<file path="src/rtl/prog_loader_pkg.sv">
// rtl/prog_loader_pkg.sv - shared loader/microcontroller state encodings and width defaults
package prog_loader_pkg;

    localparam int DEF_ADDR_W = 10;
    localparam int DEF_WORD_W = 16;
    localparam int BYTE_W     = 8;

    typedef enum logic [2:0] {
        ST_IDLE  = 3'd0,
        ST_HI    = 3'd1,
        ST_LO    = 3'd2,
        ST_WRITE = 3'd3,
        ST_RUN   = 3'd4
    } ld_state_t;

    // Only the quiescent states (before a load, or with the CPU running) honour start.
    function automatic logic accepts_start(input ld_state_t s);
        return (s == ST_IDLE) || (s == ST_RUN);
    endfunction

endpackage

</file>
<file path="src/rtl/addr_cnt.sv">
// rtl/addr_cnt.sv - program-memory word counter with clear, enable and natural wrap
module addr_cnt #(
    parameter int ADDR_W = 10
) (
    input  logic              clk,
    input  logic              reset,
    input  logic              i_clr,
    input  logic              i_en,
    output logic [ADDR_W-1:0] o_count
);

    localparam logic [ADDR_W-1:0] ONE = ADDR_W'(1);

    logic [ADDR_W-1:0] r_count;

    // Clear has priority over enable; the top count rolls over to zero on its own.
    always_ff @(posedge clk or negedge reset) begin
        if (!reset) begin
            r_count <= '0;
        end else if (i_clr) begin
            r_count <= '0;
        end else if (i_en) begin
            r_count <= r_count + ONE;
        end
    end

    assign o_count = r_count;

endmodule

</file>
<file path="src/rtl/prog_loader.sv">
// rtl/prog_loader.sv - byte-stream program loader that holds the CPU in reset while filling program memory
module prog_loader
    import prog_loader_pkg::*;
#(
    parameter int ADDR_W = DEF_ADDR_W,
    parameter int WORD_W = DEF_WORD_W
) (
    input  logic              clk,
    input  logic              reset,
    input  logic              start,
    input  logic [ADDR_W-1:0] len,
    input  logic              byte_valid,
    input  logic [7:0]        byte_data,
    output logic              byte_ready,
    output logic              we,
    output logic [ADDR_W-1:0] waddr,
    output logic [WORD_W-1:0] wdata,
    output logic              cpu_hold,
    output logic              done
);

    ld_state_t         r_state;
    logic [ADDR_W-1:0] r_len;
    logic [WORD_W-1:0] r_wdata;
    logic              r_byte_ready;
    logic              r_we;
    logic              r_cpu_hold;
    logic              r_done;

    logic [ADDR_W-1:0] w_count;
    logic [ADDR_W-1:0] w_len_m1;
    logic              w_last;
    logic              w_start_ok;
    logic              w_cnt_clr;
    logic              w_cnt_en;

    // len=0 becomes all-ones here, so a zero length naturally covers the whole memory.
    assign w_len_m1   = r_len - ADDR_W'(1);
    assign w_last     = (w_count == w_len_m1);
    assign w_start_ok = start && accepts_start(r_state);
    assign w_cnt_clr  = w_start_ok;
    assign w_cnt_en   = (r_state == ST_WRITE) && !w_last;

    addr_cnt #(
        .ADDR_W (ADDR_W)
    ) u_addr_cnt (
        .clk     (clk),
        .reset   (reset),
        .i_clr   (w_cnt_clr),
        .i_en    (w_cnt_en),
        .o_count (w_count)
    );

    // Load sequencer: assemble two bytes per word, write it, and release the CPU after the last one.
    always_ff @(posedge clk or negedge reset) begin
        if (!reset) begin
            r_state      <= ST_IDLE;
            r_len        <= '0;
            r_wdata      <= '0;
            r_byte_ready <= 1'b0;
            r_we         <= 1'b0;
            r_cpu_hold   <= 1'b1;
            r_done       <= 1'b0;
        end else begin
            r_we   <= 1'b0;
            r_done <= 1'b0;
            case (r_state)
                ST_IDLE, ST_RUN: begin
                    if (w_start_ok) begin
                        r_state      <= ST_HI;
                        r_len        <= len;
                        r_byte_ready <= 1'b1;
                        r_cpu_hold   <= 1'b1;
                    end
                end
                ST_HI: begin
                    if (byte_valid) begin
                        r_wdata[WORD_W-1 -: BYTE_W] <= byte_data;
                        r_state                     <= ST_LO;
                    end
                end
                ST_LO: begin
                    if (byte_valid) begin
                        r_wdata[BYTE_W-1:0] <= byte_data;
                        r_state             <= ST_WRITE;
                        r_byte_ready        <= 1'b0;
                        r_we                <= 1'b1;
                    end
                end
                ST_WRITE: begin
                    if (w_last) begin
                        r_state    <= ST_RUN;
                        r_done     <= 1'b1;
                        r_cpu_hold <= 1'b0;
                    end else begin
                        r_state      <= ST_HI;
                        r_byte_ready <= 1'b1;
                    end
                end
                default: begin
                    r_state      <= ST_IDLE;
                    r_byte_ready <= 1'b0;
                    r_cpu_hold   <= 1'b1;
                end
            endcase
        end
    end

    assign byte_ready = r_byte_ready;
    assign we         = r_we;
    assign waddr      = w_count;
    assign wdata      = r_wdata;
    assign cpu_hold   = r_cpu_hold;
    assign done       = r_done;

endmodule

</file>
<file path="config.mk">
export PLATFORM = asap7
export DESIGN_NAME = prog_loader
export DESIGN_NICKNAME = d
export VERILOG_FILES = /design/src/rtl/prog_loader_pkg.sv /design/src/rtl/addr_cnt.sv /design/src/rtl/prog_loader.sv
export SDC_FILE = /design/constraint.sdc
export NUM_CORES = 1
export LEC_CHECK = 0
export ABC_AREA = 1
export BUFFER_PORTS_ARGS = -buffer_cell BUFx2_ASAP7_75t_R
export CAP_MARGIN = 0
export CORE_MARGIN = 1
export CORE_UTILIZATION = 30
export CORNER = TC
export DETAILED_ROUTE_END_ITERATION = 8
export GPL_ROUTABILITY_DRIVEN = 0
export HOLD_SLACK_MARGIN = 5.0
export RECOVER_POWER = 100
export REMOVE_ABC_BUFFERS = 1
export SLEW_MARGIN = 15
export SYNTH_ARGS = -nofsm -noshare
export SYNTH_HDL_FRONTEND = slang
export SYNTH_SLANG_ARGS = --single-unit
</file>
<file path="constraint.sdc">
# times in ps, capacitances in fF
create_clock -name clk -period 880 [get_ports clk]
set_input_delay 44 -clock clk [delete_from_list [all_inputs] [get_ports clk]]
set_output_delay 44 -clock clk [all_outputs]
set_load 2 [all_outputs]
</file>
# --- Word level (Yosys, flattened, before mapping) ---
# Cells that the tools add are included.
totals:
  mem_count: 0
  ramBits: 0
  romBits: 0
  elab_cells: 54
  register_bits: 43
  latch_bits: 0
  output_inout_bits: 30
  in_bits: 22
op_classes:
  n_eq_ne: 10
  mul: 0
  n_mux: 17
  n_shift: 0
  magnitude_cmp: 0
  div: 0
  add_sub_neg: 2
  n_bitwise: 2
  reduce_logical: 14
ops:
  columns: ["op", "count"]
  rows:
  - ["10-bit two-way mux", 2]
  - ["3-bit two-way mux", 4]
  - ["3-bit case mux with 4 select lines", 1]
  - ["10-bit by 1-bit adder with 10-bit output (second input constant)", 1]
  - ["10-bit equality test", 1]
  - ["10-bit by 1-bit subtractor with 10-bit output (second input constant)", 1]
  - ["1-bit two-way mux", 8]
  - ["2-bit != test (second input constant)", 4]
  - ["3-bit by 2-bit equality test with 1-bit output (second input constant)", 2]
  - ["2-bit AND reduction", 3]
  - ["3-bit AND reduction", 2]
  - ["1-bit case mux with 4 select lines", 1]
  - ["4-bit AND reduction", 1]
  - ["2-bit OR reduction", 2]
  - ["3-bit by 1-bit equality test with 1-bit output (second input constant)", 1]
  - ["3-bit equality test (second input constant)", 1]
  - ["3-bit zero test", 1]
  - ["1-bit case mux with 3 select lines", 1]
  - ["1-bit logical AND", 2]
  - ["2-bit by 1-bit != test with 1-bit output (second input constant)", 1]
  - ["1-bit inverter", 2]
  - ["2-bit nonzero test", 1]
  - ["1-bit zero test", 1]
  - ["1-bit logical OR", 1]

# --- Depth between registers and ports, before layout ---
# Gate-level depths: netlist of the first run.
logic_depth:
  word_depth: 6
  depth_mapped: 13
  depth_no_buf: 11

# --- Cells and area by module ---
# A second synthesis of the first run with hierarchy kept.
hier_totals:
  cells_unflattened: 321
  hier_area_um2: 42.676
by_module_without_submodules:
  columns: ["mod", "cells_per_inst", "area_per_inst_um2", "instances", "seq_area_each_um2"]
  rows:
  - ["prog_loader", 260, 34.146, 1, 12.510]
  - ["addr_cnt", 61, 8.529, 1, 3.791]

# --- Least setup slack after synthesis of the first run ---
# No wires, ideal clock.
synth_path:
  path_type: "register to register"
  start: "register u_addr_cnt.r_count[0] (netlist: u_addr_cnt.o_count[0])"
  end: "register u_addr_cnt.r_count[9] (netlist: u_addr_cnt.o_count[9])"
  t_required_ps: 857.3
  path_stages_with_launch: 12
  setup_slack_ps: 544.3
  synth_period_minus_slack_ps: 335.7
  setup_time_ps: 22.7
  path_buffers: 0
  t_arrival_ps: 313.0
  path_cell_list: "DFFASRHQNx1 NOR2x1 NAND2x1 NOR2x1 NAND2x1 NOR2x1 NAND2x1 NOR2x1 AND2x2 NAND2x1 OAI21x1 NOR2x1"
synth_between:
  elab_chain_cells: 4
  word_cells_on_any_way: 7
  classes_between: "add/sub: 1; eq/ne: 1; mux: 2; reduce/logical: 3"
synth_rtl:
  columns: ["item", "line_no", "source"]
  rows:
  - ["from (decl)", "addr_cnt.sv:14", "logic [ADDR_W-1:0] r_count;"]
  - ["from (signal assigned)", "addr_cnt.sv:23", "r_count <= r_count + ONE;"]
  - ["parallel branches: the longest is 4 deep, another holds 10-bit by 1-bit adder with 10-bit output", null, null]
# Parallel ways; which one is timed is not known. The select of a mux whose other input is x is not followed.
# A chain may end at the register's enable or synchronous reset.

# --- Worst setup path in the final report of the first run ---
layout_path:
  start: "register r_len[0]"
  end: "register r_state[0]"
layout_between:
  elab_chain_cells: 4
layout_rtl:
  columns: ["item", "line_no", "source"]
  rows:
  - ["from (decl)", "prog_loader.sv:23", "logic [ADDR_W-1:0] r_len;"]
  - ["from (signal assigned)", "prog_loader.sv:71", "r_len <= len;"]
  - ["10-bit by 1-bit subtractor with 10-bit output", "prog_loader.sv:38", "assign w_len_m1 = r_len - ADDR_W'(1);"]
  - ["10-bit equality test", "prog_loader.sv:39", "assign w_last = (w_count == w_len_m1);"]
  - ["3-bit two-way mux", "prog_loader.sv:91", "if (w_last) begin"]
  - ["3-bit case mux with 4 select lines", "prog_loader.sv:67", "case (r_state)"]
  - ["to (signal assigned)", "prog_loader.sv:70", "r_state <= ST_HI;"]
  - ["to (signal assigned)", "prog_loader.sv:92", "r_state <= ST_RUN;"]
  - ["to (signal assigned)", "prog_loader.sv:96", "r_state <= ST_HI;"]
  - ["to (decl)", "prog_loader.sv:22", "ld_state_t r_state;"]
# Every way passes these cells.

==> results.py, run 1 <==
metrics = {
    "critical_path": {
        "cp-start-kind": "flip-flop",
        "crit_type": "flip-flop to flip-flop",
        "r2r-end": "r_state[0]",
        "r2r_cells": 11,
        "startpoint": "r_len[0]",
        "endpoint": "r_state[0]",
        "cp-end-kind": "flip-flop",
        "worstPathArrival_ps": 480,
        "timing.rr.start": "r_len[0]",
        "required_ps": 921,
        "rrSetupSlack_ps": 441,
        "path_max_fanout": 12,
    },
    "clocking": {
        "cts.path.max_buffers": 2,
        "cts_inserted_buffers": 5,
        "cts_root_buf": "BUFx4",
        "cts_max_level": 2,
        "cts_tree": "built",
        "post-cts-setup-buffers": 0,
        "cts_sinks": 43,
        "path_clk_slew_ps": 29,
        "clk_latency_ps": 59,
        "cts_resized": 0,
    },
    "finish": {
        "diodes": 0,
        "area_growth_pct": 20.22,
        "drive_gt1_frac": 0.2272,
        "final_cells": 513,
        "fin_nets": 448,
        "layout_common_cells": "INVx1 (62), BUFx2 (61), NOR2x1 (48), DFFASRHQNx1 (43), TIEHIx1 (43)",
        "layout_commonest_cell": "INVx1",
    },
    "power_and_ir_drop": {
        "ir_drop_mv": 1.216,
        "power_frac_comb": 0.609,
        "seqPwrFrac": 0.289,
        "power_frac_clock": 0.103,
        "p_switching_uw": 175.3,
        "internal-power_uw": 187.4,
        "p_per_area_mw_per_mm2": 7178,
        "switching_share": 0.4833,
        "p_leak_nw": 32.22,
    },
    "placement": {
        "port_buffers": 51,
        "dp_slack_ps": 479.4,
        "dp_cells": 495,
        "dp_hpwl_um": 638.1,
    },
    "synthesis": {
        "avgSynthCellArea_sq_um": 0.1289,
        "syn_inst": 326,
        "syn-cell-area_sq_um": 42.03,
        "yosysSeqAreaShare": 0.3878,
        "synth_cell_types": 27,
        "yosys_warnings": 1,
        "ys_ff_latch": 43,
    },
    "global_routing": {
        "grt_usage": 0.05397,
        "grt_start_max_net_pins": 44,
        "gr-total-overflow": 0,
        "grt_pass1_vias": 2955,
        "grt_first_pass_wirelength_um": 1360,
    },
    "timing": {
        "worst_slew_pin_slew_ps": 193.9,
        "post-route-min-period_ps": 439.1,
        "fin_skew_ps": 4.525,
        "min_period_over_period": 0.4990,
        "rsz0062_at_grt": "false",
        "tns_ps": 0,
        "clock.fmax_ghz": 2.277,
        "maxSlewViolCount": 0,
        "setup_slack_ps": 440.9,
        "hold_ws_ps": 16.28,
        "hold_viol": 0,
        "slew_headroom": 0.3941,
        "setup_viol": 0,
    },
    "die": {
        "initial_core_util": 0.3076,
        "ios": 52,
        "die_y_um": 13.84,
        "chipWidth_um": 13.84,
        "std_cell_rows": 43,
        "core-area_sq_um": 136.7,
        "die_area_sq_um": 191.4,
    },
    "worst_hold_path": {
        "hold_class": "primary input to flip-flop",
    },
    "flow_run": {
        "max-cap-violations": 0,
    },
    "outcome": {
        "outcome": "finished clean",
    },
    "route": {
        "ant_nets": 0,
        "vias": 2939,
        "vias_per_cell": 5.729,
        "drc_errors": 0,
        "first_pass_iters": 2,
        "wl_per_cell_um": 1.596,
        "routed_wl_um": 819,
        "drt_iter0_markers": 36,
    },
}
[metal layers]
layer,global-route usage,vias up,wire length [um]
M3,0.1088,140,397
M5,0.009895,0,14
M4,0.02577,19,83
M2,0.1185,1606,323
M1,-,1174,-
M7,0,-,0
M6,0,0,0
[registers in the layout, summed over array words and instances (netlist names)]
| signal | flops |
|---|---|
| byte_ready | 1 |
| cpu_hold | 1 |
| wdata | 16 |
| done | 1 |
| r_len | 10 |
| r_state | 3 |
| we | 1 |
| u_addr_cnt.o_count | 10 |
[power by group through the flow]
stage	sequential (mW)	clock (mW)	combinational (mW)
after CTS	0.106	0.0382	0.224
after detailed placement	0.107	0	0.223
after global routing	0.107	0.0401	0.233
after global placement	0.107	0	0.222
final	0.105	0.0372	0.221
after floorplan	0.104	0	0.188
[how the worst min path moves through the flow]
stage	start	end	slack [ps]	cells after the start
finish	byte_data[4]	wdata[12]	16	3
global route	byte_data[4]	wdata[12]	15	3
CTS	byte_data[4]	wdata[12]	16	3
detailed placement	cpu_hold	cpu_hold	58	1
global placement	cpu_hold	cpu_hold	57	1
floorplan	reset	cpu_hold	17	0
[layout make-up]
cell class              instances  area, sq um
clock buffers                   6       0.7144
multi-input cells             207        21.59
repair buffers                 61        4.447
clock inverters                 2       0.1750
flip-flops and latches         43        16.30
fillers                       695        86.14
tie cells                      43        1.881
well taps                      86        2.508
inverters                      65        2.916
[cell families after synthesis]
family                    synth area share
AOI/OAI and AO/OA                   0.1956
xor gates and xnor gates           0.02671
buffers and inverters              0.09469
DFF                                 0.3878
other                             0.001041
and+or+nand+nor                     0.2941
[critical path: stages (launching register included)]
cell	delay (ps)
DFFASRHQNx1	92
NAND2x1	58
NOR2x1	44
NAND2x2	24
INVx1	23
OAI21x1	23
INVx1	18
OAI21x1	16
NOR2x1	14
AOI21x1	62
NOR2x1	27
AOI21x1	15
[cells in the mapped netlist]
library cell	number	area share
AOI21x1	19	0.053
NOR3x1	2	0.0076
OA211x2	1	0.0028
INVx1	57	0.059
INVx4	1	0.0021
OAI21x1	24	0.067
AND2x2	5	0.010
NOR2x1	47	0.098
OAI22x1	1	0.0035
DFFASRHQNx1	43	0.39
AND2x4	1	0.0035
AOI211x1	1	0.0042
TIEHIx1	1	0.0010
NAND2x2	4	0.014
XOR2x2	4	0.015
BUFx6f	3	0.010
NOR2x2	5	0.017
INVx2	7	0.0097
AND3x1	21	0.044
OA21x2	4	0.0097
NAND3x1	12	0.046
BUFx4f	1	0.0028
BUFx2	6	0.010
XNOR2x2	3	0.011
OR3x1	1	0.0021
NAND2x1	25	0.052
AO21x1	27	0.056
[timing repair]
item,in CTS,in global routing
hold endpoints to repair,10,0
endpoints found under the setup margin,0,0
hold buffers,10,0
[metrics by stage]
step / total power, mW / util / area [sq um]
after floorplan: 0.2917 / - / 42.88
after global placement: 0.3284 / 0.3593 / 49.11
after detailed placement: 0.3300 / 0.3593 / 49.11
after CTS: 0.3683 / 0.3711 / 50.72
after global routing: 0.3802 / 0.3697 / 50.53
final: 0.3627 / 0.3697 / 50.53
Power figures use the tool's default switching activity.
==> run 2, diff against run 1 <==
--- a/config.mk
+++ b/config.mk
@@ -5,7 +5,7 @@
 export SDC_FILE = /design/constraint.sdc
 export NUM_CORES = 1
 export LEC_CHECK = 0
-export ABC_AREA = 1
+export ABC_AREA = 0
 export BUFFER_PORTS_ARGS = -buffer_cell BUFx2_ASAP7_75t_R
 export CAP_MARGIN = 0
 export CORE_MARGIN = 1
==> constraint.sdc (replaced) <==
# times in ps, capacitances in fF
create_clock -name clk -period 390 [get_ports clk]
set_input_delay 19.5 -clock clk [delete_from_list [all_inputs] [get_ports clk]]
set_output_delay 19.5 -clock clk [all_outputs]
set_load 2 [all_outputs]
==> run 2 against run 1 <==
- synthesized cell count is 19% lower
- fmax is 18% higher
- worst setup slack worse by 420 ps
- clock power is 140% higher
- global-route usage up 0.098 points
- sequential power increased by 120%
- non-clock buffer count rose by 35
- hold slack got worse by 6.7 ps
- via count down 6.4%
- register-to-register slack worse by 420 ps
- clock-buffer cell count grew 1
- critical path type unchanged
==> results.py, run 2 <==
metrics = {
    "power_and_ir_drop": {
        "p_per_area_mw_per_mm2": 13970,
        "p_leak_nw": 32.18,
        "ir_drop_mv": 4.442,
    },
    "clocking": {
        "cts_inserted_buffers": 5,
        "cts_tree": "built",
        "cts_max_level": 2,
        "clk_latency_ps": 57,
        "path_clk_slew_ps": 27,
        "post-cts-setup-buffers": 0,
        "cts_sinks": 43,
        "cts.path.max_buffers": 2,
        "cts_root_buf": "BUFx4",
    },
    "finish": {
        "largest_register_ffs": 16,
        "layout_commonest_cell": "BUFx2",
        "multi_input_area_sq_um": 16.65,
        "diodes": 0,
        "drive_gt1_frac": 0.3899,
        "layout_common_cells": "BUFx2 (93), DFFASRHQNx1 (43), TIEHIx1 (43), INVx1 (42), AO21x1 (37)",
        "fin_nets": 416,
        "regArea_sq_um": 16.30,
        "fillers": 592,
        "area_growth_pct": 30.21,
    },
    "synthesis": {
        "yosys_warnings": 1,
        "async_reset_ff_frac": 1.000,
        "synth_top_cell_area_share": 0.4515,
        "synth.most_common_cell": "DFFASRHQNx1",
        "syn-cell-area_sq_um": 36.10,
        "yosysSeqAreaShare": 0.4515,
        "ys_ff_latch": 43,
        "avgSynthCellArea_sq_um": 0.1367,
        "ys_top_cells_by_area": "DFFASRHQNx1 (45%), AO21x1 (9.0%), NOR2x1 (6.3%)",
        "synth_cell_types": 35,
        "syn_inst": 264,
        "synth-main-ff-cell": "DFFASRHQNx1",
        "yosys.area.top_type": "DFFASRHQNx1",
        "synth_common_cells": "DFFASRHQNx1 (43), INVx1 (42), AO21x1 (37), NOR2x1 (26)",
    },
    "die": {
        "std_cell_rows": 40,
        "ios": 52,
        "core-area_sq_um": 117.8,
        "die_area_sq_um": 168.2,
        "die_y_um": 12.97,
        "initial_core_util": 0.3064,
        "chipWidth_um": 12.97,
    },
    "route": {
        "first_pass_iters": 4,
        "ant_nets": 0,
        "drt_iter0_markers": 54,
        "vias_per_cell": 5.792,
        "routed_wl_um": 748,
        "wl_per_cell_um": 1.575,
        "vias": 2751,
        "drc_errors": 0,
    },
    "timing": {
        "tns_ps": 0,
        "rsz0062_at_grt": "false",
        "clock.fmax_ghz": 2.694,
        "fin_skew_ps": 2.932,
        "maxSlewViolCount": 0,
        "hold_ws_ps": 9.619,
        "slew_headroom": 0.5282,
        "min_period_over_period": 0.9519,
        "hold_viol": 0,
        "worst_slew_pin_slew_ps": 151.0,
        "post-route-min-period_ps": 371.2,
        "setup_viol": 0,
    },
    "flow_run": {
        "max-cap-violations": 0,
    },
    "critical_path": {
        "slowest_stage": "DFFASRHQNx1",
        "cp-start-kind": "flip-flop",
        "crit_chain": "AND4x1 -> AND5x1 -> NOR3x1 -> OR5x1 -> BUFx3 -> NAND2x1 -> AND3x2",
        "cpPeakStageDelay_ps": 90,
        "required_ps": 431,
        "path_buf_inv": 1,
        "crit_type": "flip-flop to flip-flop",
        "worstPathArrival_ps": 412,
        "cp-end-kind": "flip-flop",
        "path_max_fanout": 20,
        "critPathTopFamily": "simple AND/OR/NAND/NOR gates",
    },
    "global_routing": {
        "grt_first_pass_wirelength_um": 1203,
        "grt_pass1_vias": 2637,
        "gr-total-overflow": 0,
        "grt_usage": 0.05495,
        "grt_start_max_net_pins": 32,
    },
    "outcome": {
        "outcome": "finished clean",
    },
    "placement": {
        "dp_hpwl_um": 545.4,
        "port_buffers": 51,
    },
    "worst_hold_path": {
        "hold_class": "primary input to flip-flop",
    },
}
==> run 2: worst paths after layout <==
check	startpoint	end	slack [ps]	depth (start not counted)
max in group asynchronous	reset	r_state[2]	325	4
hold reg to reg	byte_ready	byte_ready	65	1
setup / recovery	r_len[4]	u_addr_cnt.o_count[7]	19	7
setup reg to reg	r_len[4]	u_addr_cnt.o_count[7]	19	7
min in group asynchronous	reset	done	11	4
hold / removal	byte_valid	byte_ready	10	5
==> run 2: power by group <==
| group | total, mW | leakage (nW) | switching (mW) | internal (mW) |
|---|---|---|---|---|
| clock network | 0.0881 | 1.22 | 0.0445 | 0.0436 |
| logic | 0.337 | 23.8 | 0.158 | 0.179 |
| registers | 0.231 | 7.21 | 0.0466 | 0.185 |
| total | 0.656 | 32.2 | 0.249 | 0.407 |
==> run 2: routing by layer <==
| metal | wire length, um | vias up | GRT usage |
|---|---|---|---|
| M7 | 0 | - | 0 |
| M6 | 0 | 0 | 0 |
| M5 | 14 | 0 | 0.01013 |
| M4 | 75 | 24 | 0.02560 |
| M3 | 362 | 129 | 0.1095 |
| M2 | 295 | 1517 | 0.1241 |
| M1 | - | 1081 | - |
==> run 2: layout make-up <==
| cell class | instances | area share |
|---|---|---|
| Clock buffer | 7 | 0.01892 |
| Inverter | 42 | 0.03908 |
| Tie cell | 43 | 0.04001 |
| Tap cell | 80 | 0.04963 |
| Clock inverter | 1 | 0.001551 |
| Multi-Input combinational cell | 163 | 0.3542 |
| Sequential cell | 43 | 0.3468 |
| Timing Repair Buffer | 96 | 0.1498 |
==> run 2: cell families (layout without fill, tap and decap cells) <==
kind of cell	Yosys count	after routing	synth area share
xor+xnor	13	13	0.05775
simple gates	89	89	0.2322
other cells	1	43	0.001212
flops	43	43	0.4515
compound gates	61	61	0.1716
buf+inv	57	146	0.08562
==> run 2: worst register-to-register path, stage by stage, from the launching register on <==
cell	delay, ps
DFFASRHQNx1	90
AND4x1	55
AND5x1	48
NOR3x1	20
OR5x1	41
BUFx3	37
NAND2x1	34
AND3x2	31
==> run 2: per-stage QoR <==
stage	utilization	setup slack (ps)	cell area [sq um]	total power, mW	cells
floorplan	-	9.696	36.68	0.4926	291
global placement	0.3672	35.36	43.26	0.5654	428
detailed placement	0.3672	29.18	43.26	0.5671	428
CTS	0.3995	26.71	47.06	0.6616	475
global route	0.3990	8.442	47.01	0.6832	475
finish	0.3990	18.75	47.01	0.6565	475
==> run 2: what timing repair did <==
action	CTS	global route
hold buffers	39	0
resized for setup	0	0
endpoints found under the hold margin	40	0
==> run 3, diff against run 2 <==
--- a/config.mk
+++ b/config.mk
@@ -19,4 +19,6 @@
 export SLEW_MARGIN = 15
 export SYNTH_ARGS = -nofsm -noshare
 export SYNTH_HDL_FRONTEND = slang
+export SYNTH_HIERARCHICAL = 1
+export SYNTH_MINIMUM_KEEP_SIZE = 0
 export SYNTH_SLANG_ARGS = --single-unit
==> run 3 against run 2 <==
- fmax fell by 4.2%
- clock skew rose by 3.7 ps
- sequential share of layout area rose by 0.26 points
- core utilization rose by 3.5 points
- worst setup slack got worse by 16 ps
- clock power fell by 23%
- sequential cell count did not move
- global-route usage fell by 0.28 points
- die area fell by 6.5%
- first-iteration DRC count fell by 17%
- critical path depth rose by 4
- highest routed layer unchanged
- combinational power barely moved
==> results.py, run 3 <==
metrics = {
    "critical_path": {
        "r2r_cells": 11,
        "rrSetupSlack_ps": 2,
        "path_max_fanout": 4,
        "required_ps": 433,
        "crit_type": "flip-flop to flip-flop",
        "timing.rr.start": "u_addr_cnt/o_count[9]",
        "worstPathArrival_ps": 430,
        "cp-start-kind": "flip-flop",
        "r2r-end": "u_addr_cnt/o_count[8]",
        "cp-end-kind": "flip-flop",
    },
    "timing": {
        "slew_headroom": 0.4016,
        "hold_ws_ps": 6.281,
        "post-route-min-period_ps": 387.5,
        "rsz0062_at_grt": "true",
        "setup_viol": 0,
        "worst_slew_pin_slew_ps": 191.5,
        "maxSlewViolCount": 0,
        "min_period_over_period": 0.9936,
        "clock.fmax_ghz": 2.581,
        "fin_skew_ps": 6.652,
        "hold_viol": 0,
    },
    "finish": {
        "layout_commonest_cell": "BUFx2",
        "largest_register_ffs": 16,
        "final_area_sq_um": 46.66,
        "layout_common_cells": "BUFx2 (103), DFFASRHQNx1 (43), TIEHIx1 (43), INVx1 (41), AO21x1 (28)",
        "multi_input_area_sq_um": 14.57,
        "fin_nets": 417,
        "area_growth_pct": 40.05,
        "drive_gt1_frac": 0.4318,
        "regArea_sq_um": 16.30,
        "fillers": 558,
        "final_util": 0.4341,
        "diodes": 0,
    },
    "synthesis": {
        "syn-cell-area_sq_um": 33.32,
        "synth.most_common_cell": "DFFASRHQNx1",
        "ys_top_cells_by_area": "DFFASRHQNx1 (49%), XNOR2x2 (7.7%), AO21x1 (7.4%)",
        "synth_fa_ha_area_frac": 0,
        "avgSynthCellArea_sq_um": 0.1430,
        "synth-main-ff-cell": "DFFASRHQNx1",
        "syn_inst": 233,
        "ys_ff_latch": 43,
        "synth_compound_area_frac": 0.1326,
        "yosys.area.top_type": "DFFASRHQNx1",
        "synth_cell_types": 30,
        "synth_top_cell_area_share": 0.4893,
        "synthXorXnorAreaFrac": 0.08753,
        "yosys.area_share.simple": 0.2136,
        "synth_comb_area_leader": "simple AND/OR/NAND/NOR gates",
        "synth_common_cells": "DFFASRHQNx1 (43), INVx1 (41), AO21x1 (28), NOR2x1 (26)",
        "async_reset_ff_frac": 1.000,
        "yosys_warnings": 33,
        "yosysSeqAreaShare": 0.4893,
    },
    "clocking": {
        "clk_latency_ps": 58,
        "cts_inserted_buffers": 5,
        "cts.path.max_buffers": 2,
        "cts_sinks": 43,
        "cts_tree": "built",
        "cts_max_level": 2,
        "path_clk_slew_ps": 47,
        "cts_root_buf": "BUFx2",
    },
    "placement": {
        "dp_hpwl_um": 457.5,
        "port_buffers": 51,
        "placed_cell_area_sq_um": 41.58,
    },
    "worst_hold_path": {
        "hold_path.startpoint": "len[6]",
        "hold-path-endpoint": "r_len[6]",
        "hold_class": "primary input to flip-flop",
        "holdPathStages": 4,
    },
    "die": {
        "ios": 52,
        "core-area_sq_um": 107.5,
        "die_y_um": 12.54,
        "chipWidth_um": 12.54,
        "initial_core_util": 0.3100,
        "die_area_sq_um": 157.2,
        "std_cell_rows": 38,
    },
    "route": {
        "dr_wl_m3_um": 294,
        "wl_m4_um": 71,
        "routed_wl_um": 654,
        "first_pass_iters": 2,
        "drt_iter0_markers": 45,
        "wl_m2_um": 279,
        "vias_per_cell": 5.218,
        "vias": 2463,
        "wl_per_cell_um": 1.386,
        "drc_errors": 0,
        "ant_nets": 0,
    },
    "global_routing": {
        "grt_start_max_net_pins": 44,
        "gr-total-overflow": 0,
        "grt_pass1_vias": 2376,
        "grt_first_pass_wirelength_um": 1075,
        "grt_usage": 0.05214,
    },
    "outcome": {
        "outcome": "finished clean",
    },
    "power_and_ir_drop": {
        "p_total_uw": 626.8,
        "p_per_area_mw_per_mm2": 13440,
        "p_leak_nw": 33.08,
        "ir_drop_mv": 4.533,
    },
    "flow_run": {
        "max-cap-violations": 0,
    },
}
[run 3: cell count changes after synthesis, sizes merged, moves of 4 or more]
cell and change:
AO21 -11, OAI21 +4, OA21 -6, XNOR2 +12
BUF -7, XOR2 -7, NAND2 -4
[run 3: routing by layer]
metal | track usage | vias to the layer above | share of wire
M7 | 0 | - | 0
M6 | 0 | 0 | 0
M5 | 0.009693 | 0 | 0.012
M4 | 0.02422 | 14 | 0.11
M3 | 0.09753 | 106 | 0.45
M2 | 0.1255 | 1321 | 0.43
M1 | - | 1022 | -
[run 3: logic make-up after synthesis]
family,after synthesis
and+or+nand+nor,76
xor gates and xnor gates,18
DFF,43
AOI/OAI and AO/OA,45
other,2
buffers and inverters,49
[run 3: worst max path at each step]
stage | startpoint | end | slack (ps)
after floorplan | u_addr_cnt/o_count[2] | u_addr_cnt/o_count[9] | -14
after global placement | u_addr_cnt/o_count[9] | u_addr_cnt/o_count[9] | -6
after detailed placement | u_addr_cnt/o_count[9] | u_addr_cnt/o_count[9] | -11
after CTS | u_addr_cnt/o_count[9] | u_addr_cnt/o_count[9] | -2
after global routing | u_addr_cnt/o_count[9] | u_addr_cnt/o_count[8] | -5
final | u_addr_cnt/o_count[9] | u_addr_cnt/o_count[8] | 2
[run 3: critical path: stages, from the launching register on]
cell and delay, ps:
DFFASRHQNx1 74, INVx1 20, XNOR2x2 39, AO21x1 26, XNOR2x1 21, OA211x2 40, NAND2x1 17, AND2x4 25
NOR2x2 13, OR5x1 57, XNOR2x1 15, AND2x2 22
[run 3: final cells by class]
type                    instances  share of cell area
flip-flops and latches         43              0.3494
multi-input cells             139              0.3122
clock buffers                   5            0.007813
clock inverters                 3            0.006250
well taps                      76             0.04750
repair buffers                122              0.1981
tie cells                      43             0.04031
inverters                      41             0.03844
[run 3: repair_timing]
action	CTS	global route
setup buffers	7	4
endpoints found under the hold margin	71	7
hold buffers	39	7
cloned	0	0
pin swaps	6	6
gates resized for setup	2	0
setup endpoints to repair	3	5
[run 3: through the flow]
stage	TNS [ps]	cells	worst slack (ps)
after detailed placement	-20.41	407	-11.39
final	0	472	2.484
after CTS	-2.769	461	-1.925
after global routing	-14.65	472	-5.475
after global placement	-7.606	407	-6.170
after floorplan	-29.47	266	-14.03
[run 3: where the power goes]
part | leakage (nW) | switching (mW) | internal, mW
clock | 0.699 | 0.0499 | 0.0177
sequential | 7.13 | 0.0419 | 0.183
combinational | 25.2 | 0.147 | 0.188
